File: config.mk
export PLATFORM = ihp-sg13g2
export DESIGN_NAME = dispatch_queue_flat
export DESIGN_NICKNAME = d
export VERILOG_FILES = /design/src/rtl/dispatch_queue_if.sv /design/src/rtl/dispatch_queue.sv /design/src/flat_wrapper.sv
export SDC_FILE = /design/constraint.sdc
export NUM_CORES = 1
export LEC_CHECK = 0
export BUFFER_PORTS_ARGS = -buffer_cell sg13g2_buf_4
export CAP_MARGIN = 0
export CORE_MARGIN = 35
export CORE_UTILIZATION = 55
export CTS_CLUSTER_DIAMETER = 60
export CTS_CLUSTER_SIZE = 7
export DETAILED_ROUTE_END_ITERATION = 16
export PLACE_DENSITY = 0.77
export SETUP_SLACK_MARGIN = 0.15
export SLEW_MARGIN = 20
export SYNTH_ARGS = -nofsm -noshare
export SYNTH_HDL_FRONTEND = slang
export SYNTH_SLANG_ARGS = --single-unit
File: constraint.sdc
create_clock -name clock_i -period 4.94 [get_ports clock_i]
set_input_delay 0.247 -clock clock_i [delete_from_list [all_inputs] [get_ports clock_i]]
set_output_delay 0.247 -clock clock_i [all_outputs]
set_load 0.02 [all_outputs]
File: src/rtl/dispatch_queue_if.sv
// Decode-side and functional-unit-side signal bundle for dispatch_queue.
// slave is the dispatch stage; master is the decode/functional-unit environment.
interface dispatch_queue_if #(
    parameter int unsigned ISSUE_W     = 2,
    parameter int unsigned QUEUE_DEPTH = 8,
    parameter int unsigned ARITH_UNITS = 2,
    parameter int unsigned OP_W        = 16,
    parameter int unsigned OPC_W       = 7,
    parameter int unsigned WB_W        = 5
) ();
    logic [ISSUE_W-1:0]                 enable_i;
    logic [2*ISSUE_W-1:0]               functionalType_i;
    logic [ISSUE_W-1:0]                 isWb_i;
    logic [WB_W*ISSUE_W-1:0]            wbAddress_i;
    logic [OPC_W*ISSUE_W-1:0]           opCode_i;
    logic [OP_W*ISSUE_W-1:0]            pOperand_i;
    logic [OP_W*ISSUE_W-1:0]            sOperand_i;
    logic                               inReady_o;
    logic [$clog2(QUEUE_DEPTH):0]       count_o;

    logic [ARITH_UNITS-1:0]             arithReady_i;
    logic                               lsReady_i;
    logic                               branchReady_i;
    logic                               regReady_i;

    logic [ARITH_UNITS-1:0]             arithValid_o;
    logic [ARITH_UNITS-1:0]             arithIsWb_o;
    logic [WB_W*ARITH_UNITS-1:0]        arithWbAddress_o;
    logic [OPC_W*ARITH_UNITS-1:0]       arithOpCode_o;
    logic [OP_W*ARITH_UNITS-1:0]        arithPOperand_o;
    logic [OP_W*ARITH_UNITS-1:0]        arithSOperand_o;

    logic                               lsValid_o;
    logic                               lsIsWb_o;
    logic [WB_W-1:0]                    lsWbAddress_o;
    logic [OPC_W-1:0]                   lsOpCode_o;
    logic [OP_W-1:0]                    lsPOperand_o;
    logic [OP_W-1:0]                    lsSOperand_o;

    logic                               branchValid_o;
    logic [OPC_W-1:0]                   branchOpCode_o;
    logic [OP_W-1:0]                    branchPOperand_o;
    logic [OP_W-1:0]                    branchSOperand_o;

    logic                               regValid_o;
    logic [OPC_W-1:0]                   regOpCode_o;

    modport master (
        output enable_i, functionalType_i, isWb_i, wbAddress_i, opCode_i,
               pOperand_i, sOperand_i,
               arithReady_i, lsReady_i, branchReady_i, regReady_i,
        input  inReady_o, count_o,
               arithValid_o, arithIsWb_o, arithWbAddress_o, arithOpCode_o,
               arithPOperand_o, arithSOperand_o,
               lsValid_o, lsIsWb_o, lsWbAddress_o, lsOpCode_o, lsPOperand_o, lsSOperand_o,
               branchValid_o, branchOpCode_o, branchPOperand_o, branchSOperand_o,
               regValid_o, regOpCode_o
    );

    modport slave (
        input  enable_i, functionalType_i, isWb_i, wbAddress_i, opCode_i,
               pOperand_i, sOperand_i,
               arithReady_i, lsReady_i, branchReady_i, regReady_i,
        output inReady_o, count_o,
               arithValid_o, arithIsWb_o, arithWbAddress_o, arithOpCode_o,
               arithPOperand_o, arithSOperand_o,
               lsValid_o, lsIsWb_o, lsWbAddress_o, lsOpCode_o, lsPOperand_o, lsSOperand_o,
               branchValid_o, branchOpCode_o, branchPOperand_o, branchSOperand_o,
               regValid_o, regOpCode_o
    );
endinterface

File: src/rtl/dispatch_queue.sv
// In-order dispatch stage: circular queue of decoded instructions issued in program
// order to arithmetic, load/store, branch and reg-stack channels with back-pressure.
module dispatch_queue #(
    parameter int unsigned ISSUE_W     = 2,
    parameter int unsigned QUEUE_DEPTH = 8,
    parameter int unsigned ARITH_UNITS = 2,
    parameter int unsigned OP_W        = 16,
    parameter int unsigned OPC_W       = 7,
    parameter int unsigned WB_W        = 5
) (
    input  logic            clock_i,
    input  logic            reset_i,
    input  logic            flush_i,
    dispatch_queue_if.slave bus
);
    localparam int unsigned PW = $clog2(QUEUE_DEPTH);
    localparam int unsigned CW = PW + 1;

    typedef enum logic [1:0] {
        FT_ARITH = 2'd0,
        FT_LS    = 2'd1,
        FT_BR    = 2'd2,
        FT_RG    = 2'd3
    } ftype_e;

    typedef struct packed {
        ftype_e           ftype;
        logic             is_wb;
        logic [WB_W-1:0]  wb;
        logic [OPC_W-1:0] opc;
        logic [OP_W-1:0]  pop;
        logic [OP_W-1:0]  sop;
    } entry_t;

    entry_t        mem_q [QUEUE_DEPTH];
    logic [PW-1:0] head_q, head_d, tail_q, tail_d;
    logic [CW-1:0] count_q, count_d;

    entry_t        lane   [ISSUE_W];
    logic [PW-1:0] wr_idx [ISSUE_W];
    logic [CW-1:0] n_enq, enq_cnt, n_iss, n_arith;
    logic          in_ready, do_enq;

    entry_t        ent;
    logic          go, stop, arith_ok, ls_used, br_used, rg_used;

    logic [ARITH_UNITS-1:0]       a_valid_q, a_valid_d, a_iswb_q, a_iswb_d;
    logic [WB_W*ARITH_UNITS-1:0]  a_wb_q, a_wb_d;
    logic [OPC_W*ARITH_UNITS-1:0] a_opc_q, a_opc_d;
    logic [OP_W*ARITH_UNITS-1:0]  a_pop_q, a_pop_d, a_sop_q, a_sop_d;

    logic             ls_valid_q, ls_valid_d, ls_iswb_q, ls_iswb_d;
    logic [WB_W-1:0]  ls_wb_q, ls_wb_d;
    logic [OPC_W-1:0] ls_opc_q, ls_opc_d;
    logic [OP_W-1:0]  ls_pop_q, ls_pop_d, ls_sop_q, ls_sop_d;

    logic             br_valid_q, br_valid_d;
    logic [OPC_W-1:0] br_opc_q, br_opc_d;
    logic [OP_W-1:0]  br_pop_q, br_pop_d, br_sop_q, br_sop_d;

    logic             rg_valid_q, rg_valid_d;
    logic [OPC_W-1:0] rg_opc_q, rg_opc_d;

    // Free space is judged on the registered count only, never on same-cycle issue.
    assign in_ready = (CW'(QUEUE_DEPTH) - count_q) >= CW'(ISSUE_W);
    assign do_enq   = in_ready & ~flush_i;
    assign enq_cnt  = do_enq ? n_enq : '0;

    // Enabled lanes are compacted onto consecutive tail slots, lane 0 first.
    always_comb begin
        n_enq = '0;
        for (int unsigned l = 0; l < ISSUE_W; l++) begin
            lane[l].ftype = ftype_e'(bus.functionalType_i[2*l +: 2]);
            lane[l].is_wb = bus.isWb_i[l];
            lane[l].wb    = bus.wbAddress_i[WB_W*l +: WB_W];
            lane[l].opc   = bus.opCode_i[OPC_W*l +: OPC_W];
            lane[l].pop   = bus.pOperand_i[OP_W*l +: OP_W];
            lane[l].sop   = bus.sOperand_i[OP_W*l +: OP_W];
            wr_idx[l]     = tail_q + n_enq[PW-1:0];
            if (bus.enable_i[l]) n_enq = n_enq + CW'(1);
        end
    end

    always_ff @(posedge clock_i) begin
        if (do_enq) begin
            for (int unsigned l = 0; l < ISSUE_W; l++) begin
                if (bus.enable_i[l]) mem_q[wr_idx[l]] <= lane[l];
            end
        end
    end

    always_comb begin
        a_valid_d  = '0;
        a_iswb_d   = a_iswb_q;
        a_wb_d     = a_wb_q;
        a_opc_d    = a_opc_q;
        a_pop_d    = a_pop_q;
        a_sop_d    = a_sop_q;
        ls_valid_d = 1'b0;
        ls_iswb_d  = ls_iswb_q;
        ls_wb_d    = ls_wb_q;
        ls_opc_d   = ls_opc_q;
        ls_pop_d   = ls_pop_q;
        ls_sop_d   = ls_sop_q;
        br_valid_d = 1'b0;
        br_opc_d   = br_opc_q;
        br_pop_d   = br_pop_q;
        br_sop_d   = br_sop_q;
        rg_valid_d = 1'b0;
        rg_opc_d   = rg_opc_q;
        ent        = '0;
        go         = 1'b0;
        arith_ok   = 1'b0;
        n_iss      = '0;
        n_arith    = '0;
        ls_used    = 1'b0;
        br_used    = 1'b0;
        rg_used    = 1'b0;
        stop       = flush_i;

        // Scan oldest entries; the first one that cannot go ends the scan.
        for (int unsigned k = 0; k < ISSUE_W; k++) begin
            ent = mem_q[head_q + PW'(k)];
            go  = 1'b0;
            if (!stop && (CW'(k) < count_q)) begin
                unique case (ent.ftype)
                    FT_ARITH: begin
                        arith_ok = 1'b0;
                        for (int unsigned j = 0; j < ARITH_UNITS; j++) begin
                            if (CW'(j) == n_arith) arith_ok = bus.arithReady_i[j];
                        end
                        go = arith_ok;
                        if (go) begin
                            for (int unsigned j = 0; j < ARITH_UNITS; j++) begin
                                if (CW'(j) == n_arith) begin
                                    a_valid_d[j]                = 1'b1;
                                    a_iswb_d[j]                 = ent.is_wb;
                                    a_wb_d[WB_W*j +: WB_W]      = ent.wb;
                                    a_opc_d[OPC_W*j +: OPC_W]   = ent.opc;
                                    a_pop_d[OP_W*j +: OP_W]     = ent.pop;
                                    a_sop_d[OP_W*j +: OP_W]     = ent.sop;
                                end
                            end
                            n_arith = n_arith + CW'(1);
                        end
                    end
                    FT_LS: begin
                        go = !ls_used && bus.lsReady_i;
                        if (go) begin
                            ls_used    = 1'b1;
                            ls_valid_d = 1'b1;
                            ls_iswb_d  = ent.is_wb;
                            ls_wb_d    = ent.wb;
                            ls_opc_d   = ent.opc;
                            ls_pop_d   = ent.pop;
                            ls_sop_d   = ent.sop;
                        end
                    end
                    FT_BR: begin
                        go = !br_used && bus.branchReady_i;
                        if (go) begin
                            br_used    = 1'b1;
                            br_valid_d = 1'b1;
                            br_opc_d   = ent.opc;
                            br_pop_d   = ent.pop;
                            br_sop_d   = ent.sop;
                        end
                    end
                    FT_RG: begin
                        go = !rg_used && bus.regReady_i;
                        if (go) begin
                            rg_used    = 1'b1;
                            rg_valid_d = 1'b1;
                            rg_opc_d   = ent.opc;
                        end
                    end
                endcase
            end
            if (go) n_iss = n_iss + CW'(1);
            else    stop  = 1'b1;
            if (go && ent.ftype == FT_BR) stop = 1'b1;
        end

        if (flush_i) begin
            head_d  = '0;
            tail_d  = '0;
            count_d = '0;
        end else begin
            head_d  = head_q + n_iss[PW-1:0];
            tail_d  = tail_q + enq_cnt[PW-1:0];
            count_d = count_q + enq_cnt - n_iss;
        end
    end

    always_ff @(posedge clock_i or posedge reset_i) begin
        if (reset_i) begin
            head_q     <= '0;
            tail_q     <= '0;
            count_q    <= '0;
            a_valid_q  <= '0;
            a_iswb_q   <= '0;
            a_wb_q     <= '0;
            a_opc_q    <= '0;
            a_pop_q    <= '0;
            a_sop_q    <= '0;
            ls_valid_q <= 1'b0;
            ls_iswb_q  <= 1'b0;
            ls_wb_q    <= '0;
            ls_opc_q   <= '0;
            ls_pop_q   <= '0;
            ls_sop_q   <= '0;
            br_valid_q <= 1'b0;
            br_opc_q   <= '0;
            br_pop_q   <= '0;
            br_sop_q   <= '0;
            rg_valid_q <= 1'b0;
            rg_opc_q   <= '0;
        end else begin
            head_q     <= head_d;
            tail_q     <= tail_d;
            count_q    <= count_d;
            a_valid_q  <= a_valid_d;
            a_iswb_q   <= a_iswb_d;
            a_wb_q     <= a_wb_d;
            a_opc_q    <= a_opc_d;
            a_pop_q    <= a_pop_d;
            a_sop_q    <= a_sop_d;
            ls_valid_q <= ls_valid_d;
            ls_iswb_q  <= ls_iswb_d;
            ls_wb_q    <= ls_wb_d;
            ls_opc_q   <= ls_opc_d;
            ls_pop_q   <= ls_pop_d;
            ls_sop_q   <= ls_sop_d;
            br_valid_q <= br_valid_d;
            br_opc_q   <= br_opc_d;
            br_pop_q   <= br_pop_d;
            br_sop_q   <= br_sop_d;
            rg_valid_q <= rg_valid_d;
            rg_opc_q   <= rg_opc_d;
        end
    end

    assign bus.inReady_o        = in_ready;
    assign bus.count_o          = count_q;
    assign bus.arithValid_o     = a_valid_q;
    assign bus.arithIsWb_o      = a_iswb_q;
    assign bus.arithWbAddress_o = a_wb_q;
    assign bus.arithOpCode_o    = a_opc_q;
    assign bus.arithPOperand_o  = a_pop_q;
    assign bus.arithSOperand_o  = a_sop_q;
    assign bus.lsValid_o        = ls_valid_q;
    assign bus.lsIsWb_o         = ls_iswb_q;
    assign bus.lsWbAddress_o    = ls_wb_q;
    assign bus.lsOpCode_o       = ls_opc_q;
    assign bus.lsPOperand_o     = ls_pop_q;
    assign bus.lsSOperand_o     = ls_sop_q;
    assign bus.branchValid_o    = br_valid_q;
    assign bus.branchOpCode_o   = br_opc_q;
    assign bus.branchPOperand_o = br_pop_q;
    assign bus.branchSOperand_o = br_sop_q;
    assign bus.regValid_o       = rg_valid_q;
    assign bus.regOpCode_o      = rg_opc_q;
endmodule

File: src/flat_wrapper.sv
// flat-port wrapper written by rule: the top's interface ports become plain ports
module dispatch_queue_flat 
#(
    parameter int unsigned ISSUE_W     = 2,
    parameter int unsigned QUEUE_DEPTH = 8,
    parameter int unsigned ARITH_UNITS = 2,
    parameter int unsigned OP_W        = 16,
    parameter int unsigned OPC_W       = 7,
    parameter int unsigned WB_W        = 5
)
  (clock_i, reset_i, flush_i, bus_enable_i, bus_functionalType_i, bus_isWb_i, bus_wbAddress_i, bus_opCode_i, bus_pOperand_i, bus_sOperand_i, bus_arithReady_i, bus_lsReady_i, bus_branchReady_i, bus_regReady_i, bus_inReady_o, bus_count_o, bus_arithValid_o, bus_arithIsWb_o, bus_arithWbAddress_o, bus_arithOpCode_o, bus_arithPOperand_o, bus_arithSOperand_o, bus_lsValid_o, bus_lsIsWb_o, bus_lsWbAddress_o, bus_lsOpCode_o, bus_lsPOperand_o, bus_lsSOperand_o, bus_branchValid_o, bus_branchOpCode_o, bus_branchPOperand_o, bus_branchSOperand_o, bus_regValid_o, bus_regOpCode_o);
  dispatch_queue_if #(.ISSUE_W(ISSUE_W), .QUEUE_DEPTH(QUEUE_DEPTH), .ARITH_UNITS(ARITH_UNITS), .OP_W(OP_W), .OPC_W(OPC_W), .WB_W(WB_W)) bus_i ();
  input  logic clock_i;
  input  logic reset_i;
  input  logic flush_i;
  input wire logic [$bits(bus_i.enable_i)-1:0] bus_enable_i;
  input wire logic [$bits(bus_i.functionalType_i)-1:0] bus_functionalType_i;
  input wire logic [$bits(bus_i.isWb_i)-1:0] bus_isWb_i;
  input wire logic [$bits(bus_i.wbAddress_i)-1:0] bus_wbAddress_i;
  input wire logic [$bits(bus_i.opCode_i)-1:0] bus_opCode_i;
  input wire logic [$bits(bus_i.pOperand_i)-1:0] bus_pOperand_i;
  input wire logic [$bits(bus_i.sOperand_i)-1:0] bus_sOperand_i;
  input wire logic [$bits(bus_i.arithReady_i)-1:0] bus_arithReady_i;
  input wire logic [$bits(bus_i.lsReady_i)-1:0] bus_lsReady_i;
  input wire logic [$bits(bus_i.branchReady_i)-1:0] bus_branchReady_i;
  input wire logic [$bits(bus_i.regReady_i)-1:0] bus_regReady_i;
  output wire logic [$bits(bus_i.inReady_o)-1:0] bus_inReady_o;
  output wire logic [$bits(bus_i.count_o)-1:0] bus_count_o;
  output wire logic [$bits(bus_i.arithValid_o)-1:0] bus_arithValid_o;
  output wire logic [$bits(bus_i.arithIsWb_o)-1:0] bus_arithIsWb_o;
  output wire logic [$bits(bus_i.arithWbAddress_o)-1:0] bus_arithWbAddress_o;
  output wire logic [$bits(bus_i.arithOpCode_o)-1:0] bus_arithOpCode_o;
  output wire logic [$bits(bus_i.arithPOperand_o)-1:0] bus_arithPOperand_o;
  output wire logic [$bits(bus_i.arithSOperand_o)-1:0] bus_arithSOperand_o;
  output wire logic [$bits(bus_i.lsValid_o)-1:0] bus_lsValid_o;
  output wire logic [$bits(bus_i.lsIsWb_o)-1:0] bus_lsIsWb_o;
  output wire logic [$bits(bus_i.lsWbAddress_o)-1:0] bus_lsWbAddress_o;
  output wire logic [$bits(bus_i.lsOpCode_o)-1:0] bus_lsOpCode_o;
  output wire logic [$bits(bus_i.lsPOperand_o)-1:0] bus_lsPOperand_o;
  output wire logic [$bits(bus_i.lsSOperand_o)-1:0] bus_lsSOperand_o;
  output wire logic [$bits(bus_i.branchValid_o)-1:0] bus_branchValid_o;
  output wire logic [$bits(bus_i.branchOpCode_o)-1:0] bus_branchOpCode_o;
  output wire logic [$bits(bus_i.branchPOperand_o)-1:0] bus_branchPOperand_o;
  output wire logic [$bits(bus_i.branchSOperand_o)-1:0] bus_branchSOperand_o;
  output wire logic [$bits(bus_i.regValid_o)-1:0] bus_regValid_o;
  output wire logic [$bits(bus_i.regOpCode_o)-1:0] bus_regOpCode_o;
  assign bus_i.enable_i = bus_enable_i;
  assign bus_i.functionalType_i = bus_functionalType_i;
  assign bus_i.isWb_i = bus_isWb_i;
  assign bus_i.wbAddress_i = bus_wbAddress_i;
  assign bus_i.opCode_i = bus_opCode_i;
  assign bus_i.pOperand_i = bus_pOperand_i;
  assign bus_i.sOperand_i = bus_sOperand_i;
  assign bus_i.arithReady_i = bus_arithReady_i;
  assign bus_i.lsReady_i = bus_lsReady_i;
  assign bus_i.branchReady_i = bus_branchReady_i;
  assign bus_i.regReady_i = bus_regReady_i;
  assign bus_inReady_o = bus_i.inReady_o;
  assign bus_count_o = bus_i.count_o;
  assign bus_arithValid_o = bus_i.arithValid_o;
  assign bus_arithIsWb_o = bus_i.arithIsWb_o;
  assign bus_arithWbAddress_o = bus_i.arithWbAddress_o;
  assign bus_arithOpCode_o = bus_i.arithOpCode_o;
  assign bus_arithPOperand_o = bus_i.arithPOperand_o;
  assign bus_arithSOperand_o = bus_i.arithSOperand_o;
  assign bus_lsValid_o = bus_i.lsValid_o;
  assign bus_lsIsWb_o = bus_i.lsIsWb_o;
  assign bus_lsWbAddress_o = bus_i.lsWbAddress_o;
  assign bus_lsOpCode_o = bus_i.lsOpCode_o;
  assign bus_lsPOperand_o = bus_i.lsPOperand_o;
  assign bus_lsSOperand_o = bus_i.lsSOperand_o;
  assign bus_branchValid_o = bus_i.branchValid_o;
  assign bus_branchOpCode_o = bus_i.branchOpCode_o;
  assign bus_branchPOperand_o = bus_i.branchPOperand_o;
  assign bus_branchSOperand_o = bus_i.branchSOperand_o;
  assign bus_regValid_o = bus_i.regValid_o;
  assign bus_regOpCode_o = bus_i.regOpCode_o;
  dispatch_queue #(.ISSUE_W(ISSUE_W), .QUEUE_DEPTH(QUEUE_DEPTH), .ARITH_UNITS(ARITH_UNITS), .OP_W(OP_W), .OPC_W(OPC_W), .WB_W(WB_W)) u_core (.clock_i(clock_i), .reset_i(reset_i), .flush_i(flush_i), .bus(bus_i));
endmodule
; ---- Yosys cells after proc, flatten, opt, wreduce, memory -nomap -nowiden
; Memory sizes are Yosys's and may differ from the RTL's.
; Index checks and enable logic that the tools add are counted.
[totals]
register_bits = 196
ram_bits = 376
input_bits = 104
out_inout_bits = 191
n_memories = 1
[op_classes]
add_sub_neg = 9
magnitude_cmp = 3
n_eq_ne = 7
n_mux = 142
bitwise = 2
n_reduce_logical = 15
[mem_list]
columns = memory, words, width, rd, rd_clocked_by_memory_dff, write_ports, line_no
row1 = u_core.mem_q, 8, 47, 2, 0, 2, dispatch_queue.sv:35  ; entry_t mem_q [QUEUE_DEPTH];
[op_table]
columns = cell, count
row1 = 2-to-1 mux 16 bit, 38
row2 = 2-to-1 mux 7 bit, 25
row3 = 2-to-1 mux 5 bit, 13
row4 = 2-to-1 mux 1 bit, 53
row5 = 2-to-1 mux 4 bit, 6
row6 = equality test 2 bit (second input constant), 4
row7 = less-than comparator 1 x 4 -> 1 bit (first input constant), 2
row8 = one-hot mux 1 bit (4 select lines), 2
row9 = adder 3 bit, 2
row10 = logical AND 1 bit, 6
row11 = 2-to-1 mux 2 bit, 3
row12 = 2-to-1 mux 3 bit, 2
row13 = logical NOT 1 bit, 5
row14 = adder 1 x 1 -> 2 bit (second input constant), 2
row15 = adder 4 bit, 1
row16 = equality test 1 x 4 -> 1 bit (first input constant), 1
row17 = equality test 2 x 1 -> 1 bit (second input constant), 2
row18 = >= comparator 4 x 2 -> 1 bit (second input constant), 1
row19 = logical NOT 2 bit, 2
row20 = logical NOT 4 bit, 1
row21 = AND reduction 4 bit, 1
row22 = subtractor 4 bit, 1
row23 = subtractor 4 bit (first input constant), 1
row24 = adder 3 x 1 -> 3 bit, 1
row25 = 3 further kinds, 3

; ---- Depth between registers and ports, before layout
; Gate-level depths: netlist of run 1.
; An unclocked memory read counts as a cell.
[logic_depth]
word_depth = 14
ltp_mapped = 16
depth_no_buf = 9

; ---- Worst setup path before layout of run 1
; OpenSTA, ideal clock, no wires.
[synth_path]
path_kind = register -> register
startpoint = register u_core.head_q[2]
endpoint = register u_core.a_pop_q[17] (netlist: u_core.bus.arithPOperand_o[17])
setup_ns = 0.122
t_arrival_ns = 1.873
required_time_ns = 4.818
setup_slack_ns = 2.945
path_stages_with_launch = 16
period_less_slack_ns = 1.995
path_cell_list = dfrbpq_1 buf_16 buf_16 mux2_1 mux4_1 buf_8 nor4_2 buf_8 a22oi_1 buf_4 or2_1 nor2_1 and3_2 buf_8 buf_8 mux2_1
[synth_via]
elab_chain_cells = 10
word_cells_on_any_way = 23
classes_between = add/sub: 1 / eq/ne: 4 / mux: 10 / reduce/logical: 7 / memory: 1
[synth_rtl]
columns = element, line_no
row1 = from (decl), dispatch_queue.sv:36  ; logic [PW-1:0] head_q, head_d, tail_q, tail_d;
row2 = from (signal assigned), dispatch_queue.sv:197  ; head_q <= '0;
row3 = from (signal assigned), dispatch_queue.sv:219  ; head_q <= head_d;
row4 = memory (8 x 47 bit) (*), n/a
row5 = logical NOT 2 bit, dispatch_queue.sv:126  ; unique case (ent.ftype)
row6 = 2-to-1 mux 4 bit, dispatch_queue.sv:126
row7 = 2-to-1 mux 4 bit, dispatch_queue.sv:125  ; if (!stop && (CW'(k) < count_q)) begin
row8 = logical NOT 4 bit, dispatch_queue.sv:130  ; if (CW'(j) == n_arith) arith_ok = bus.arithReady_i[j];
row9 = 2-to-1 mux 1 bit (2 in series), dispatch_queue.sv:130
row10 = 2-to-1 mux 1 bit, dispatch_queue.sv:126
row11 = 2-to-1 mux 1 bit, dispatch_queue.sv:125
row12 = AND reduction 4 bit (no source line), n/a
row13 = to (signal assigned), dispatch_queue.sv:226  ; a_pop_q <= a_pop_d;
row14 = to (decl), dispatch_queue.sv:50  ; logic [OP_W*ARITH_UNITS-1:0] a_pop_q, a_pop_d, a_sop_q, a_sop_d;
; Mark *: on every way between the ends. The rest lies on a longest branch, timed or not. The select of a mux whose other input is x is not followed.
; A chain may end at the register's enable or synchronous reset.

==> results of run 1 <==
## state kept, by name, summed over array words and instances (netlist names), 4 cells and up
register	flops
u_core.bus.arithWbAddress_o	10
u_core.bus.branchPOperand_o	16
u_core.bus.regOpCode_o	7
u_core.bus.arithPOperand_o	32
u_core.mem_q	376
u_core.bus.lsPOperand_o	16
u_core.bus.lsWbAddress_o	5
u_core.bus.lsSOperand_o	16
u_core.bus.arithOpCode_o	14
u_core.bus.arithSOperand_o	32
u_core.bus.branchSOperand_o	16
u_core.bus.count_o	4
u_core.bus.branchOpCode_o	7
u_core.bus.lsOpCode_o	7
## cell families after synthesis
group           Yosys count  synth area share, %
other cells               1              0.01285
buf+inv                 571                7.509
xor+xnor                 13               0.3342
mux                     338                14.25
flops                   572                49.63
compound gates         1003                17.10
simple gates            814                11.16
## power groups by stage
stage	combinational, mW	clock [mW]	sequential [mW]
3_5_place_dp	5.69	0	9.55
6_report	5.77	4.93	9.54
4_1_cts	5.75	4.91	9.53
5_1_grt	6.28	5.09	9.66
3_3_place_gp	5.58	0	9.51
2_1_floorplan	3.40	0	9.62
## through the flow
| step | instance area (um2) | power, mW | utilization, % | std cells | hold slack [ns] |
|---|---|---|---|---|---|
| floorplan | 59200 | 13.03 | - | 3687 | 0.2605 |
| global placement | 62750 | 15.09 | 61.73 | 3929 | 0.2697 |
| detailed placement | 62750 | 15.25 | 61.73 | 3929 | 0.2757 |
| CTS | 68010 | 20.19 | 66.90 | 4054 | 0.02175 |
| global route | 68010 | 21.04 | 66.90 | 4054 | 0.01890 |
| finish | 68010 | 20.24 | 66.90 | 4054 | 0.06819 |
## cell usage in the layout (no fill, tap or decap)
cell type and count:
sg13g2_a21o_1 6, sg13g2_a21oi_1 106, sg13g2_a221oi_1 6, sg13g2_a22oi_1 283
sg13g2_and2_1 8, sg13g2_and3_1 6, sg13g2_and3_2 1, sg13g2_and4_1 2
sg13g2_buf_1 371, sg13g2_buf_16 114, sg13g2_buf_2 6, sg13g2_buf_4 295
sg13g2_buf_8 1, sg13g2_dfrbpq_1 572, sg13g2_inv_1 146, sg13g2_inv_2 5
sg13g2_mux2_1 242, sg13g2_mux4_1 96, sg13g2_nand2_1 575, sg13g2_nand2b_1 3
sg13g2_nand3_1 7, sg13g2_nand3b_1 2, sg13g2_nand4_1 1, sg13g2_nor2_1 73
sg13g2_nor2_2 1, sg13g2_nor2b_1 62, sg13g2_nor3_1 12, sg13g2_nor3_2 2
sg13g2_nor4_1 3, sg13g2_nor4_2 1, sg13g2_o21ai_1 602, sg13g2_or2_1 52
sg13g2_or3_1 1, sg13g2_or4_1 2, sg13g2_tiehi 376, sg13g2_xnor2_1 10
sg13g2_xor2_1 3
## metal layers
layer / global-route usage (%) / wire length (um) / up-vias
Metal3: 21.42 / 71360 / 935
Metal5: 0.03550 / 213 / -
Metal1: - / - / 13120
Metal2: 25.55 / 63660 / 12430
Metal4: 0.2335 / 6534 / 20
## layout make-up
type                            count  area, um2
Timing Repair Buffer              672       7029
Tie cell                          376       2729
Multi-Input combinational cell   2168      24210
Fill cell                        4710      33640
Sequential cell                   572      28020
Inverter                          141      767.5
Clock buffer                      115       5195
Clock inverter                     10      63.50
## worst max-delay path, cell delays in order, from the launching register on
cell	delay (ns)
sg13g2_dfrbpq_1	0.18
sg13g2_buf_1	0.15
sg13g2_and2_1	0.12
sg13g2_a221oi_1	0.37
sg13g2_nand3_1	0.50
sg13g2_buf_1	0.26
sg13g2_nor2_1	0.45
sg13g2_buf_1	0.35
sg13g2_buf_1	0.24
sg13g2_buf_1	0.26
sg13g2_o21ai_1	0.10
sg13g2_o21ai_1	0.09
## worst max path at each step
stage | to | slack (ns) | cells past startpoint
floorplan | u_core.bus.arithIsWb_o[0]$_DFF_PP0_ | 1.16 | 1
global placement | u_core.mem_q[3][5]$_DFFE_PP_ | 1.87 | 11
detailed placement | u_core.mem_q[3][5]$_DFFE_PP_ | 1.82 | 11
CTS | u_core.mem_q[3][5]$_DFFE_PP_ | 1.78 | 11
global route | u_core.mem_q[3][5]$_DFFE_PP_ | 1.51 | 11
finish | u_core.mem_q[3][5]$_DFFE_PP_ | 1.73 | 11
==> impl_metrics.prom, run 1 <==
# TYPE chip_impl_metric gauge
chip_impl_metric{name="p_leak",unit="nW"} 2607
chip_impl_metric{name="post-route-drc-count",unit=""} 0
chip_impl_metric{name="timing.max_slew.rel_slack",unit="%"} 59.98
chip_impl_metric{name="start_util",unit="%"} 55.56
chip_impl_info{name="worstReg2RegEnd",value="u_core.mem_q[3][5]$_DFFE_PP_"} 1
chip_impl_info{name="worstHoldPathType",value="in -> reg"} 1
chip_impl_info{name="hold_path.startpoint",value="flush_i"} 1
chip_impl_metric{name="report.final.setup_viol",unit=""} 0
chip_impl_info{name="worst_setup_path_start_kind",value="flip-flop"} 1
chip_impl_metric{name="io_pins",unit=""} 295
chip_impl_metric{name="power_switching_share",unit="%"} 27.58
chip_impl_metric{name="clk_path_buf_depth",unit=""} 3
chip_impl_metric{name="slew_worst_pin",unit="ns"} 1.003
chip_impl_metric{name="critPathMaxFanout",unit=""} 8
chip_impl_info{name="postSynth.topFlopCell",value="sg13g2_dfrbpq_1"} 1
chip_impl_metric{name="critPathArrivalTime",unit="ns"} 3.41
chip_impl_metric{name="routed_via_density",unit=""} 6.538
chip_impl_metric{name="numClockSinks",unit=""} 572
chip_impl_metric{name="cts_setup_buffers",unit=""} 0
chip_impl_info{name="violated_checks",value="fanout limit"} 1
chip_impl_metric{name="worstRegToRegCells",unit=""} 11
chip_impl_metric{name="timing_hold_violations_final",unit=""} 0
chip_impl_metric{name="postSynthAreaPerCell",unit="um2"} 17.05
chip_impl_metric{name="place_worst_setup_slack",unit="ns"} 1.820
chip_impl_metric{name="fmaxAchievable",unit="MHz"} 311.2
chip_impl_metric{name="post_route_cells_drive_above_1_share",unit="%"} 10.51
chip_impl_metric{name="cap_viol_max_count",unit=""} 0
chip_impl_metric{name="finalWeightedCongestion",unit=""} 0.5902
chip_impl_metric{name="numCtsBuffers",unit=""} 102
chip_impl_metric{name="sum_of_net_half_perimeters_after_detailed_placement",unit="mm"} 111.3
chip_impl_metric{name="floorplan.die.height",unit="um"} 390.4
chip_impl_info{name="setup_repair_after_global_routing_missed_its_margin",value="no"} 1
chip_impl_metric{name="via_count",unit=""} 26500
chip_impl_metric{name="sequentialPowerShare",unit="%"} 47.1
chip_impl_metric{name="rows",unit=""} 84
chip_impl_metric{name="setup.reg_to_reg.worst_slack",unit="ns"} 1.73
chip_impl_metric{name="yosys_register_bits",unit=""} 572
chip_impl_metric{name="area_fraction_of_the_dominant_cell_type_after_synthesis",unit="%"} 49.63
chip_impl_metric{name="drt_wl_total",unit="mm"} 141.8
chip_impl_metric{name="grt_first_pass_wirelength",unit="mm"} 206.4
chip_impl_info{name="result_of_the_run",value="finished with violations"} 1
chip_impl_info{name="cts_tree",value="built"} 1
chip_impl_metric{name="drtIter0Drc",unit=""} 1586
chip_impl_metric{name="clockPowerShare",unit="%"} 24.4
chip_impl_metric{name="overflow",unit=""} 0
chip_impl_metric{name="min_period_over_period",unit="%"} 65.05
chip_impl_metric{name="grt_max_degree",unit=""} 17
chip_impl_metric{name="wire_per_inst",unit="um"} 34.97
chip_impl_metric{name="setup_clock_skew_after_layout",unit="ns"} 0.009629
chip_impl_metric{name="netlist_area",unit="um2"} 56480
chip_impl_metric{name="placeableCoreArea",unit="um2"} 101700
chip_impl_info{name="cell_types_with_the_highest_counts_after_synthesis",value="sg13g2_o21ai_1 (602), sg13g2_nand2_1 (575), sg13g2_dfrbpq_1 (572)"} 1
chip_impl_metric{name="area_growth",unit="%"} 20.43
chip_impl_info{name="cts.root.buffer_cell",value="sg13g2_buf_16"} 1
chip_impl_metric{name="cell_internal_pwr",unit="mW"} 14.66
chip_impl_info{name="r2r_start",value="u_core.bus.count_o[0]$_DFF_PP0_"} 1
chip_impl_metric{name="ys_seq_area_share",unit="%"} 49.63
chip_impl_info{name="yosys.area.top_type",value="sg13g2_dfrbpq_1"} 1
chip_impl_info{name="yosys.cell_count.top_type",value="sg13g2_o21ai_1"} 1
chip_impl_metric{name="grt_pass1_vias",unit=""} 26380
chip_impl_metric{name="grt_antenna_before_repair",unit=""} 0
chip_impl_metric{name="yosysWarningCount",unit=""} 1
chip_impl_metric{name="die_w",unit="um"} 390.4
chip_impl_metric{name="cellPowerDensity",unit="nW/um2"} 297.6
chip_impl_metric{name="drv_fanout",unit=""} 1
chip_impl_metric{name="net-switching-power",unit="mW"} 5.583
chip_impl_metric{name="synth_cell_types",unit=""} 36
chip_impl_metric{name="post_drt_antenna_nets",unit=""} 0
chip_impl_metric{name="period_minus_slack",unit="ns"} 3.214
chip_impl_metric{name="final-max-slew-violation-count",unit=""} 0
chip_impl_metric{name="clkLatencyLatePin",unit="ns"} 0.34
chip_impl_metric{name="cts.repair.resized",unit=""} 0
chip_impl_metric{name="tapCellCount",unit=""} 0
chip_impl_metric{name="final_critical_path_setup_slack",unit="ns"} 1.726
chip_impl_metric{name="instance_count_along_the_most_critical_hold_path",unit=""} 2
chip_impl_info{name="end_kind",value="flip-flop"} 1
chip_impl_metric{name="final_sum_of_negative_setup_slack",unit="ns"} 0
chip_impl_info{name="cp-startpoint",value="u_core.bus.count_o[0]$_DFF_PP0_"} 1
chip_impl_metric{name="ctsHoldBuffers",unit=""} 0
chip_impl_metric{name="port_buffers",unit=""} 294
chip_impl_info{name="hold_end",value="u_core.tail_q[2]$_DFF_PP0_"} 1
chip_impl_metric{name="ir_worst_vdd",unit="mV"} 8.610
chip_impl_info{name="synth_area_leaders",value="sg13g2_dfrbpq_1 (50%), sg13g2_o21ai_1 (9.7%), sg13g2_mux2_1 (7.8%), sg13g2_nand2_1 (7.4%), sg13g2_mux4_1 (6.5%)"} 1
chip_impl_info{name="setup.worst_path.class",value="reg -> reg"} 1
chip_impl_metric{name="power_frac_comb",unit="%"} 28.5
chip_impl_metric{name="cp_required",unit="ns"} 5.14
chip_impl_metric{name="cts.reportedPaths.clkPinSlew",unit="ns"} 0.02
chip_impl_metric{name="ctsHtreeMaxLevel",unit=""} 4
chip_impl_metric{name="insertedDiodeCount",unit=""} 0
chip_impl_metric{name="groute.usage.overall",unit="%"} 11.74
chip_impl_metric{name="detailedRoute.firstPassIterationCount",unit=""} 5
chip_impl_metric{name="dieArea",unit="um2"} 152400
chip_impl_metric{name="netlist_instances",unit=""} 3312
chip_impl_metric{name="nets",unit=""} 4137
No activity file was read; power rests on OpenSTA's default activity.
==> inputs of run 2 (changes only) <==
--- a/config.mk
+++ b/config.mk
@@ -8,11 +8,11 @@
 export BUFFER_PORTS_ARGS = -buffer_cell sg13g2_buf_4
 export CAP_MARGIN = 0
 export CORE_MARGIN = 35
-export CORE_UTILIZATION = 55
+export CORE_UTILIZATION = 54
 export CTS_CLUSTER_DIAMETER = 60
 export CTS_CLUSTER_SIZE = 7
 export DETAILED_ROUTE_END_ITERATION = 16
-export PLACE_DENSITY = 0.77
+export PLACE_DENSITY = 0.78
 export SETUP_SLACK_MARGIN = 0.15
 export SLEW_MARGIN = 20
 export SYNTH_ARGS = -nofsm -noshare
==> constraint.sdc (replaced) <==
create_clock -name clock_i -period 2.8 [get_ports clock_i]
set_input_delay 0.14 -clock clock_i [delete_from_list [all_inputs] [get_ports clock_i]]
set_output_delay 0.14 -clock clock_i [all_outputs]
set_load 0.02 [all_outputs]
==> run 2 against run 1 <==
Against the previous run: the run still ends with fanout limit unresolved; register-to-register slack worse by 1.5 ns; cell area is 3.9% higher; sequential share of layout area is 1.5 points lower; maximum frequency is 27% higher; clock-buffer cell count is 2 higher; final cell count is 4.4% higher; flip-flop and latch count stayed put; first-iteration DRC count is 34% higher; setup slack worse by 1.5 ns.
==> impl_metrics.prom, run 2 (synthesis gave the netlist of run 1 again) <==
# TYPE chip_impl_metric gauge
chip_impl_metric{name="numClockSinks",unit=""} 572
chip_impl_metric{name="nets",unit=""} 4316
chip_impl_metric{name="fillers",unit=""} 4510
chip_impl_info{name="setup.worst_path.class",value="reg -> reg"} 1
chip_impl_metric{name="cellPowerDensity",unit="nW/um2"} 513.3
chip_impl_metric{name="io_pins",unit=""} 295
chip_impl_metric{name="net-switching-power",unit="mW"} 10.17
chip_impl_metric{name="report.final.setup_viol",unit=""} 0
chip_impl_info{name="worst_setup_path_start_kind",value="flip-flop"} 1
chip_impl_metric{name="p_leak",unit="nW"} 2569
chip_impl_info{name="violated_checks",value="fanout limit"} 1
chip_impl_metric{name="slew_worst_pin",unit="ns"} 0.8316
chip_impl_metric{name="numCtsBuffers",unit=""} 103
chip_impl_metric{name="setup_clock_skew_after_layout",unit="ns"} 0.02268
chip_impl_metric{name="tapCellCount",unit=""} 0
chip_impl_metric{name="clkLatencyLatePin",unit="ns"} 0.36
chip_impl_info{name="most-common-layout-cells",value="sg13g2_o21ai_1 (602), sg13g2_nand2_1 (575), sg13g2_dfrbpq_1 (572), sg13g2_buf_1 (384), sg13g2_tiehi (376)"} 1
chip_impl_metric{name="placeableCoreArea",unit="um2"} 102600
chip_impl_metric{name="port_buffers",unit=""} 294
chip_impl_info{name="result_of_the_run",value="finished with violations"} 1
chip_impl_info{name="most_common_cell_after_layout_fill_and_taps_aside",value="sg13g2_o21ai_1"} 1
chip_impl_metric{name="drtIter0Drc",unit=""} 2122
chip_impl_info{name="cts_tree",value="built"} 1
chip_impl_info{name="end_kind",value="flip-flop"} 1
chip_impl_metric{name="post-route-drc-count",unit=""} 0
chip_impl_metric{name="timing.max_slew.rel_slack",unit="%"} 66.83
chip_impl_metric{name="detailedRoute.firstPassIterationCount",unit=""} 5
chip_impl_metric{name="via_count",unit=""} 28040
chip_impl_metric{name="power_switching_share",unit="%"} 28.04
chip_impl_metric{name="ctsHtreeMaxLevel",unit=""} 4
chip_impl_metric{name="cts.reportedPaths.clkPinSlew",unit="ns"} 0.02
chip_impl_metric{name="grt_pass1_vias",unit=""} 27580
chip_impl_metric{name="min_period_over_period",unit="%"} 90.24
chip_impl_metric{name="power_frac_comb",unit="%"} 29.2
chip_impl_info{name="worstHoldPathType",value="in -> reg"} 1
chip_impl_metric{name="post_drt_antenna_nets",unit=""} 0
chip_impl_metric{name="final_sum_of_negative_setup_slack",unit="ns"} 0
chip_impl_metric{name="floorplan.die.height",unit="um"} 393.4
chip_impl_metric{name="grt_max_degree",unit=""} 17
chip_impl_metric{name="ir_worst_vdd",unit="mV"} 8.085
chip_impl_metric{name="grt_antenna_before_repair",unit=""} 0
chip_impl_metric{name="area_growth",unit="%"} 25.12
chip_impl_metric{name="grt_first_pass_wirelength",unit="mm"} 218.4
chip_impl_metric{name="dieArea",unit="um2"} 154800
chip_impl_metric{name="routed_via_density",unit=""} 6.623
chip_impl_metric{name="critPathMaxFanout",unit=""} 8
chip_impl_metric{name="groute.usage.overall",unit="%"} 12.34
chip_impl_metric{name="cp_required",unit="ns"} 3.03
chip_impl_metric{name="die_w",unit="um"} 393.4
chip_impl_metric{name="final_power",unit="mW"} 36.27
chip_impl_metric{name="finalWeightedCongestion",unit=""} 0.5840
chip_impl_metric{name="critPathArrivalTime",unit="ns"} 2.76
chip_impl_metric{name="period_minus_slack",unit="ns"} 2.527
chip_impl_metric{name="largest_reg_flops",unit=""} 376
chip_impl_metric{name="post_route_cells_drive_above_1_share",unit="%"} 11.60
chip_impl_metric{name="rows",unit=""} 84
chip_impl_metric{name="sum_of_net_half_perimeters_after_detailed_placement",unit="mm"} 116.4
chip_impl_metric{name="start_util",unit="%"} 55.06
chip_impl_info{name="setup_repair_after_global_routing_missed_its_margin",value="no"} 1
chip_impl_metric{name="overflow",unit=""} 0
chip_impl_metric{name="cap_viol_max_count",unit=""} 0
chip_impl_metric{name="clockPowerShare",unit="%"} 24.2
chip_impl_metric{name="drt_wl_total",unit="mm"} 151.4
chip_impl_metric{name="insertedDiodeCount",unit=""} 0
chip_impl_metric{name="clk_path_buf_depth",unit=""} 3
chip_impl_info{name="cts.root.buffer_cell",value="sg13g2_buf_16"} 1
chip_impl_metric{name="cell_internal_pwr",unit="mW"} 26.10
chip_impl_metric{name="drv_fanout",unit=""} 1
chip_impl_metric{name="timing_hold_violations_final",unit=""} 0
chip_impl_metric{name="wire_per_inst",unit="um"} 35.76
chip_impl_metric{name="sequentialPowerShare",unit="%"} 46.6
chip_impl_metric{name="final-max-slew-violation-count",unit=""} 0
chip_impl_metric{name="fmaxAchievable",unit="MHz"} 395.8
run 2: cell type report:
type	count	area, um2	area share [%]
Tie cell	376	2729	3.862
Inverter	141	769.3	1.089
Timing Repair Buffer	850	9616	13.61
Sequential cell	572	28020	39.65
Multi-Input combinational cell	2168	24220	34.28
Clock buffer	117	5242	7.418
Clock inverter	10	65.32	0.09243
run 2: power groups by stage:
stage	Combinational [mW]	Clock, mW	Sequential (mW)
3_3_place_gp	9.92	0	16.8
3_5_place_dp	10.1	0	16.9
5_1_grt	11.4	9.05	17.1
6_report	10.6	8.77	16.9
2_1_floorplan	6.00	0	17.0
4_1_cts	10.4	8.74	16.9
run 2: final timing paths:
check,startpoint,endpoint,slack [ns],cells past startpoint
setup / recovery,u_core.bus.count_o[1]$_DFF_PP0_,u_core.mem_q[6][29]$_DFFE_PP_,0.27,13
setup reg to reg,u_core.bus.count_o[1]$_DFF_PP0_,u_core.mem_q[6][29]$_DFFE_PP_,0.27,13
hold reg to reg,u_core.mem_q[5][27]$_DFFE_PP_,u_core.mem_q[5][27]$_DFFE_PP_,0.28,2
hold / removal,bus_functionalType_i[1],u_core.mem_q[6][46]$_DFFE_PP_,0.03,3
min in group asynchronous,reset_i,u_core.bus.arithPOperand_o[4]$_DFF_PP0_,0.24,3
max in group asynchronous,reset_i,u_core.bus.lsSOperand_o[1]$_DFF_PP0_,1.84,5
run 2: through the flow:
stage	cells	hold slack [ns]	instance area (um2)	worst slack, ns	util, %
5_1_grt	4234	0.002816	70670	0.1633	68.89
3_5_place_dp	3997	0.2755	63580	0.2707	61.99
3_3_place_gp	3997	0.2709	63580	0.3435	61.99
2_1_floorplan	3687	0.2605	59200	0.7641	-
6_report	4234	0.03353	70670	0.2732	68.89
4_1_cts	4224	0.00003933	70520	0.1743	68.75
run 2: critical path, cell delays in order (launching register included):
cell                  delay [ns]
sg13g2_dfrbpq_1             0.27
sg13g2_nor2_2               0.11
sg13g2_a221oi_1             0.14
sg13g2_buf_2                0.14
sg13g2_buf_1                0.08
sg13g2_nand3b_1             0.21
sg13g2_nor2_1               0.14
sg13g2_buf_2                0.17
sg13g2_buf_1                0.17
sg13g2_buf_1                0.22
sg13g2_buf_1                0.24
sg13g2_a22oi_1              0.09
sg13g2_dlygate4sd3_1        0.39
sg13g2_nand2_1              0.03
run 2: what timing repair did:
action                                  in CTS  in global routing
hold buffers                               100                  6
endpoints found under the setup margin       0                 60
resized for setup                            0                  2
setup buffers                                0                  4
hold endpoints to repair                   130                  5
run 2: layer usage:
metal   GRT usage (%)  vias to the layer above  wire length (um)  part of all wire, %
Metal5        0.04608                        -               573                 0.38
Metal1              -                    13510                 -                    -
Metal3          21.88                     1287             73970                   49
Metal4         0.5419                       42              9558                  6.3
Metal2          27.39                    13210             67300                   44
==> inputs of run 3 (changes only) <==
--- a/config.mk
+++ b/config.mk
@@ -12,6 +12,7 @@
 export CTS_CLUSTER_DIAMETER = 60
 export CTS_CLUSTER_SIZE = 7
 export DETAILED_ROUTE_END_ITERATION = 16
+export HOLD_SLACK_MARGIN = 0.12
 export PLACE_DENSITY = 0.78
 export SETUP_SLACK_MARGIN = 0.15
 export SLEW_MARGIN = 20
==> run 3 against run 2 <==
Against the previous run: register-to-register slack barely moved; first-iteration DRC count fell by 5.9%; the flow still finishes with violations (fanout limit); die area did not move; flip-flop and latch count did not move; clock-buffer cell count did not move; utilization rose by 0.57 points; final cell count rose by 0.85%; routed wire length rose by 0.43%; critical endpoint unchanged; critical path type unchanged.
==> impl_metrics.prom, run 3 (synthesis gave the netlist of run 1 again) <==
# TYPE chip_impl_metric gauge
chip_impl_info{name="result_of_the_run",value="finished with violations"} 1
chip_impl_info{name="violated_checks",value="fanout limit"} 1
chip_impl_metric{name="overflow",unit=""} 0
chip_impl_info{name="most-common-layout-cells",value="sg13g2_o21ai_1 (602), sg13g2_nand2_1 (575), sg13g2_dfrbpq_1 (572), sg13g2_buf_1 (384), sg13g2_tiehi (376)"} 1
chip_impl_metric{name="numCtsBuffers",unit=""} 103
chip_impl_metric{name="cts.reportedPaths.clkPinSlew",unit="ns"} 0.02
chip_impl_info{name="most_common_cell_after_layout_fill_and_taps_aside",value="sg13g2_o21ai_1"} 1
chip_impl_metric{name="post-route-drc-count",unit=""} 0
chip_impl_metric{name="numClockSinks",unit=""} 572
chip_impl_metric{name="detailedRoute.firstPassIterationCount",unit=""} 5
chip_impl_info{name="cts_tree",value="built"} 1
chip_impl_metric{name="post_route_cells_drive_above_1_share",unit="%"} 11.50
chip_impl_metric{name="metal4WireLength",unit="mm"} 9.808
chip_impl_metric{name="fmaxAchievable",unit="MHz"} 394.4
chip_impl_metric{name="largest_reg_flops",unit=""} 376
chip_impl_metric{name="rows",unit=""} 84
chip_impl_metric{name="insertedDiodeCount",unit=""} 0
chip_impl_metric{name="wl_metal2",unit="mm"} 67.57
chip_impl_metric{name="ctsHtreeMaxLevel",unit=""} 4
chip_impl_metric{name="p_leak",unit="nW"} 2549
chip_impl_info{name="setup_repair_after_global_routing_missed_its_margin",value="no"} 1
chip_impl_metric{name="route.metal3.wl",unit="mm"} 74.17
chip_impl_metric{name="final-max-slew-violation-count",unit=""} 0
chip_impl_metric{name="drv_fanout",unit=""} 1
chip_impl_metric{name="cap_viol_max_count",unit=""} 0
chip_impl_metric{name="sum_of_net_half_perimeters_after_detailed_placement",unit="mm"} 116.4
chip_impl_metric{name="grt_antenna_before_repair",unit=""} 0
chip_impl_metric{name="cellPowerDensity",unit="nW/um2"} 510.0
chip_impl_metric{name="drt_wl_total",unit="mm"} 152.1
chip_impl_info{name="setup.worst_path.class",value="reg -> reg"} 1
chip_impl_info{name="worstHoldPathType",value="in -> reg"} 1
chip_impl_metric{name="ir_worst_vdd",unit="mV"} 8.051
chip_impl_info{name="cts.root.buffer_cell",value="sg13g2_buf_16"} 1
chip_impl_metric{name="drtIter0Drc",unit=""} 1997
chip_impl_metric{name="floorplan.die.height",unit="um"} 393.4
chip_impl_metric{name="post_drt_antenna_nets",unit=""} 0
chip_impl_metric{name="slew_worst_pin",unit="ns"} 0.8143
chip_impl_metric{name="io_pins",unit=""} 295
chip_impl_metric{name="finalWeightedCongestion",unit=""} 0.5840
chip_impl_metric{name="routed_via_density",unit=""} 6.643
chip_impl_metric{name="min_period_over_period",unit="%"} 90.55
chip_impl_metric{name="grt_pass1_vias",unit=""} 27820
chip_impl_metric{name="timing_hold_violations_final",unit=""} 0
chip_impl_metric{name="final_sum_of_negative_setup_slack",unit="ns"} 0
chip_impl_metric{name="start_util",unit="%"} 55.06
chip_impl_metric{name="area_growth",unit="%"} 26.16
chip_impl_metric{name="report.final.setup_viol",unit=""} 0
chip_impl_metric{name="groute.usage.overall",unit="%"} 12.39
chip_impl_metric{name="nets",unit=""} 4352
chip_impl_metric{name="critPathMaxFanout",unit=""} 8
chip_impl_metric{name="clk_path_buf_depth",unit=""} 3
chip_impl_metric{name="wire_per_inst",unit="um"} 35.61
chip_impl_metric{name="period_minus_slack",unit="ns"} 2.535
chip_impl_metric{name="dieArea",unit="um2"} 154800
chip_impl_metric{name="timing.max_slew.rel_slack",unit="%"} 67.53
chip_impl_metric{name="grt_max_degree",unit=""} 17
chip_impl_metric{name="tapCellCount",unit=""} 0
chip_impl_metric{name="fillers",unit=""} 4457
chip_impl_metric{name="setup_clock_skew_after_layout",unit="ns"} 0.02039
chip_impl_metric{name="critPathArrivalTime",unit="ns"} 2.76
chip_impl_metric{name="placeableCoreArea",unit="um2"} 102600
chip_impl_metric{name="final-seq-area",unit="um2"} 28020
chip_impl_metric{name="worst_hold_slack",unit="ns"} 0.2252
chip_impl_metric{name="port_buffers",unit=""} 294
chip_impl_info{name="worst_setup_path_start_kind",value="flip-flop"} 1
chip_impl_metric{name="multi_input_comb_area",unit="um2"} 24220
chip_impl_metric{name="die_w",unit="um"} 393.4
chip_impl_metric{name="grt_first_pass_wirelength",unit="mm"} 219.5
chip_impl_metric{name="via_count",unit=""} 28370
chip_impl_metric{name="clkLatencyLatePin",unit="ns"} 0.35
chip_impl_info{name="end_kind",value="flip-flop"} 1
chip_impl_metric{name="cp_required",unit="ns"} 3.03
run 3: cell types whose count changed in the layout (fill, tap and decap cells not counted):
cell	previous run	this run
sg13g2_dlygate4sd3_1	106	142
run 3: worst paths after layout:
kind                                                       from                                      end  slack (ns)  depth (start not counted)
worst max register to register  u_core.bus.count_o[1]$_DFF_PP0_            u_core.mem_q[6][29]$_DFFE_PP_        0.26                         13
worst min register to register    u_core.mem_q[5][27]$_DFFE_PP_            u_core.mem_q[5][27]$_DFFE_PP_        0.28                          2
max in group asynchronous                               reset_i     u_core.bus.lsSOperand_o[1]$_DFF_PP0_        1.85                          5
min in group asynchronous                               reset_i  u_core.bus.arithPOperand_o[4]$_DFF_PP0_        0.24                          3
worst max-delay path            u_core.bus.count_o[1]$_DFF_PP0_            u_core.mem_q[6][29]$_DFFE_PP_        0.26                         13
worst min-delay path                            bus_enable_i[0]               u_core.tail_q[0]$_DFF_PP0_        0.23                          5
run 3: cell type report:
type	instances	share of cell area, %
multi-input cells	2168	33.99
tie cells	376	3.830
inverters	141	1.080
repair buffers	886	14.32
flip-flops and latches	572	39.33
clock buffers	117	7.357
clock inverters	10	0.09167
run 3: worst max-delay path: stages (launching register included):
cell and delay (ns):
sg13g2_dfrbpq_1 0.27, sg13g2_nor2_2 0.11, sg13g2_a221oi_1 0.14, sg13g2_buf_2 0.13, sg13g2_buf_1 0.08, sg13g2_nand3b_1 0.21, sg13g2_nor2_1 0.14, sg13g2_buf_2 0.18
sg13g2_buf_1 0.17, sg13g2_buf_1 0.23, sg13g2_buf_1 0.23, sg13g2_a22oi_1 0.09, sg13g2_dlygate4sd3_1 0.39, sg13g2_nand2_1 0.03
run 3: metrics by stage:
step	instance area, um2	util, %	total power [mW]	setup slack, ns	cells
2_1_floorplan	59200	-	22.95	0.7641	3687
3_3_place_gp	63580	61.99	26.77	0.3435	3997
3_5_place_dp	63580	61.99	27.06	0.2707	3997
4_1_cts	71210	69.42	36.07	0.1743	4266
5_1_grt	71250	69.47	37.65	0.1656	4270
6_report	71250	69.47	36.34	0.2647	4270
run 3: routing by layer:
metal / track usage, % / share of wire (%) / vias up
Metal5: 0.05705 / 0.34 / -
Metal4: 0.6228 / 6.5 / 40
Metal3: 21.85 / 49 / 1385
Metal2: 27.54 / 44 / 13360
Metal1: - / - / 13580
run 3: power by group:
group / total, mW / internal, mW / switching [mW]
Sequential: 16.9 / 15.5 / 1.42
Combinational: 10.6 / 4.62 / 6.02
Clock: 8.77 / 5.99 / 2.78
Total: 36.3 / 26.1 / 10.2
run 3: repair_timing:
action,CTS,global route
endpoints found under the setup margin,0,62
endpoints found under the hold margin,381,0
resized for setup,0,2
hold buffers,142,0
setup buffers,0,4
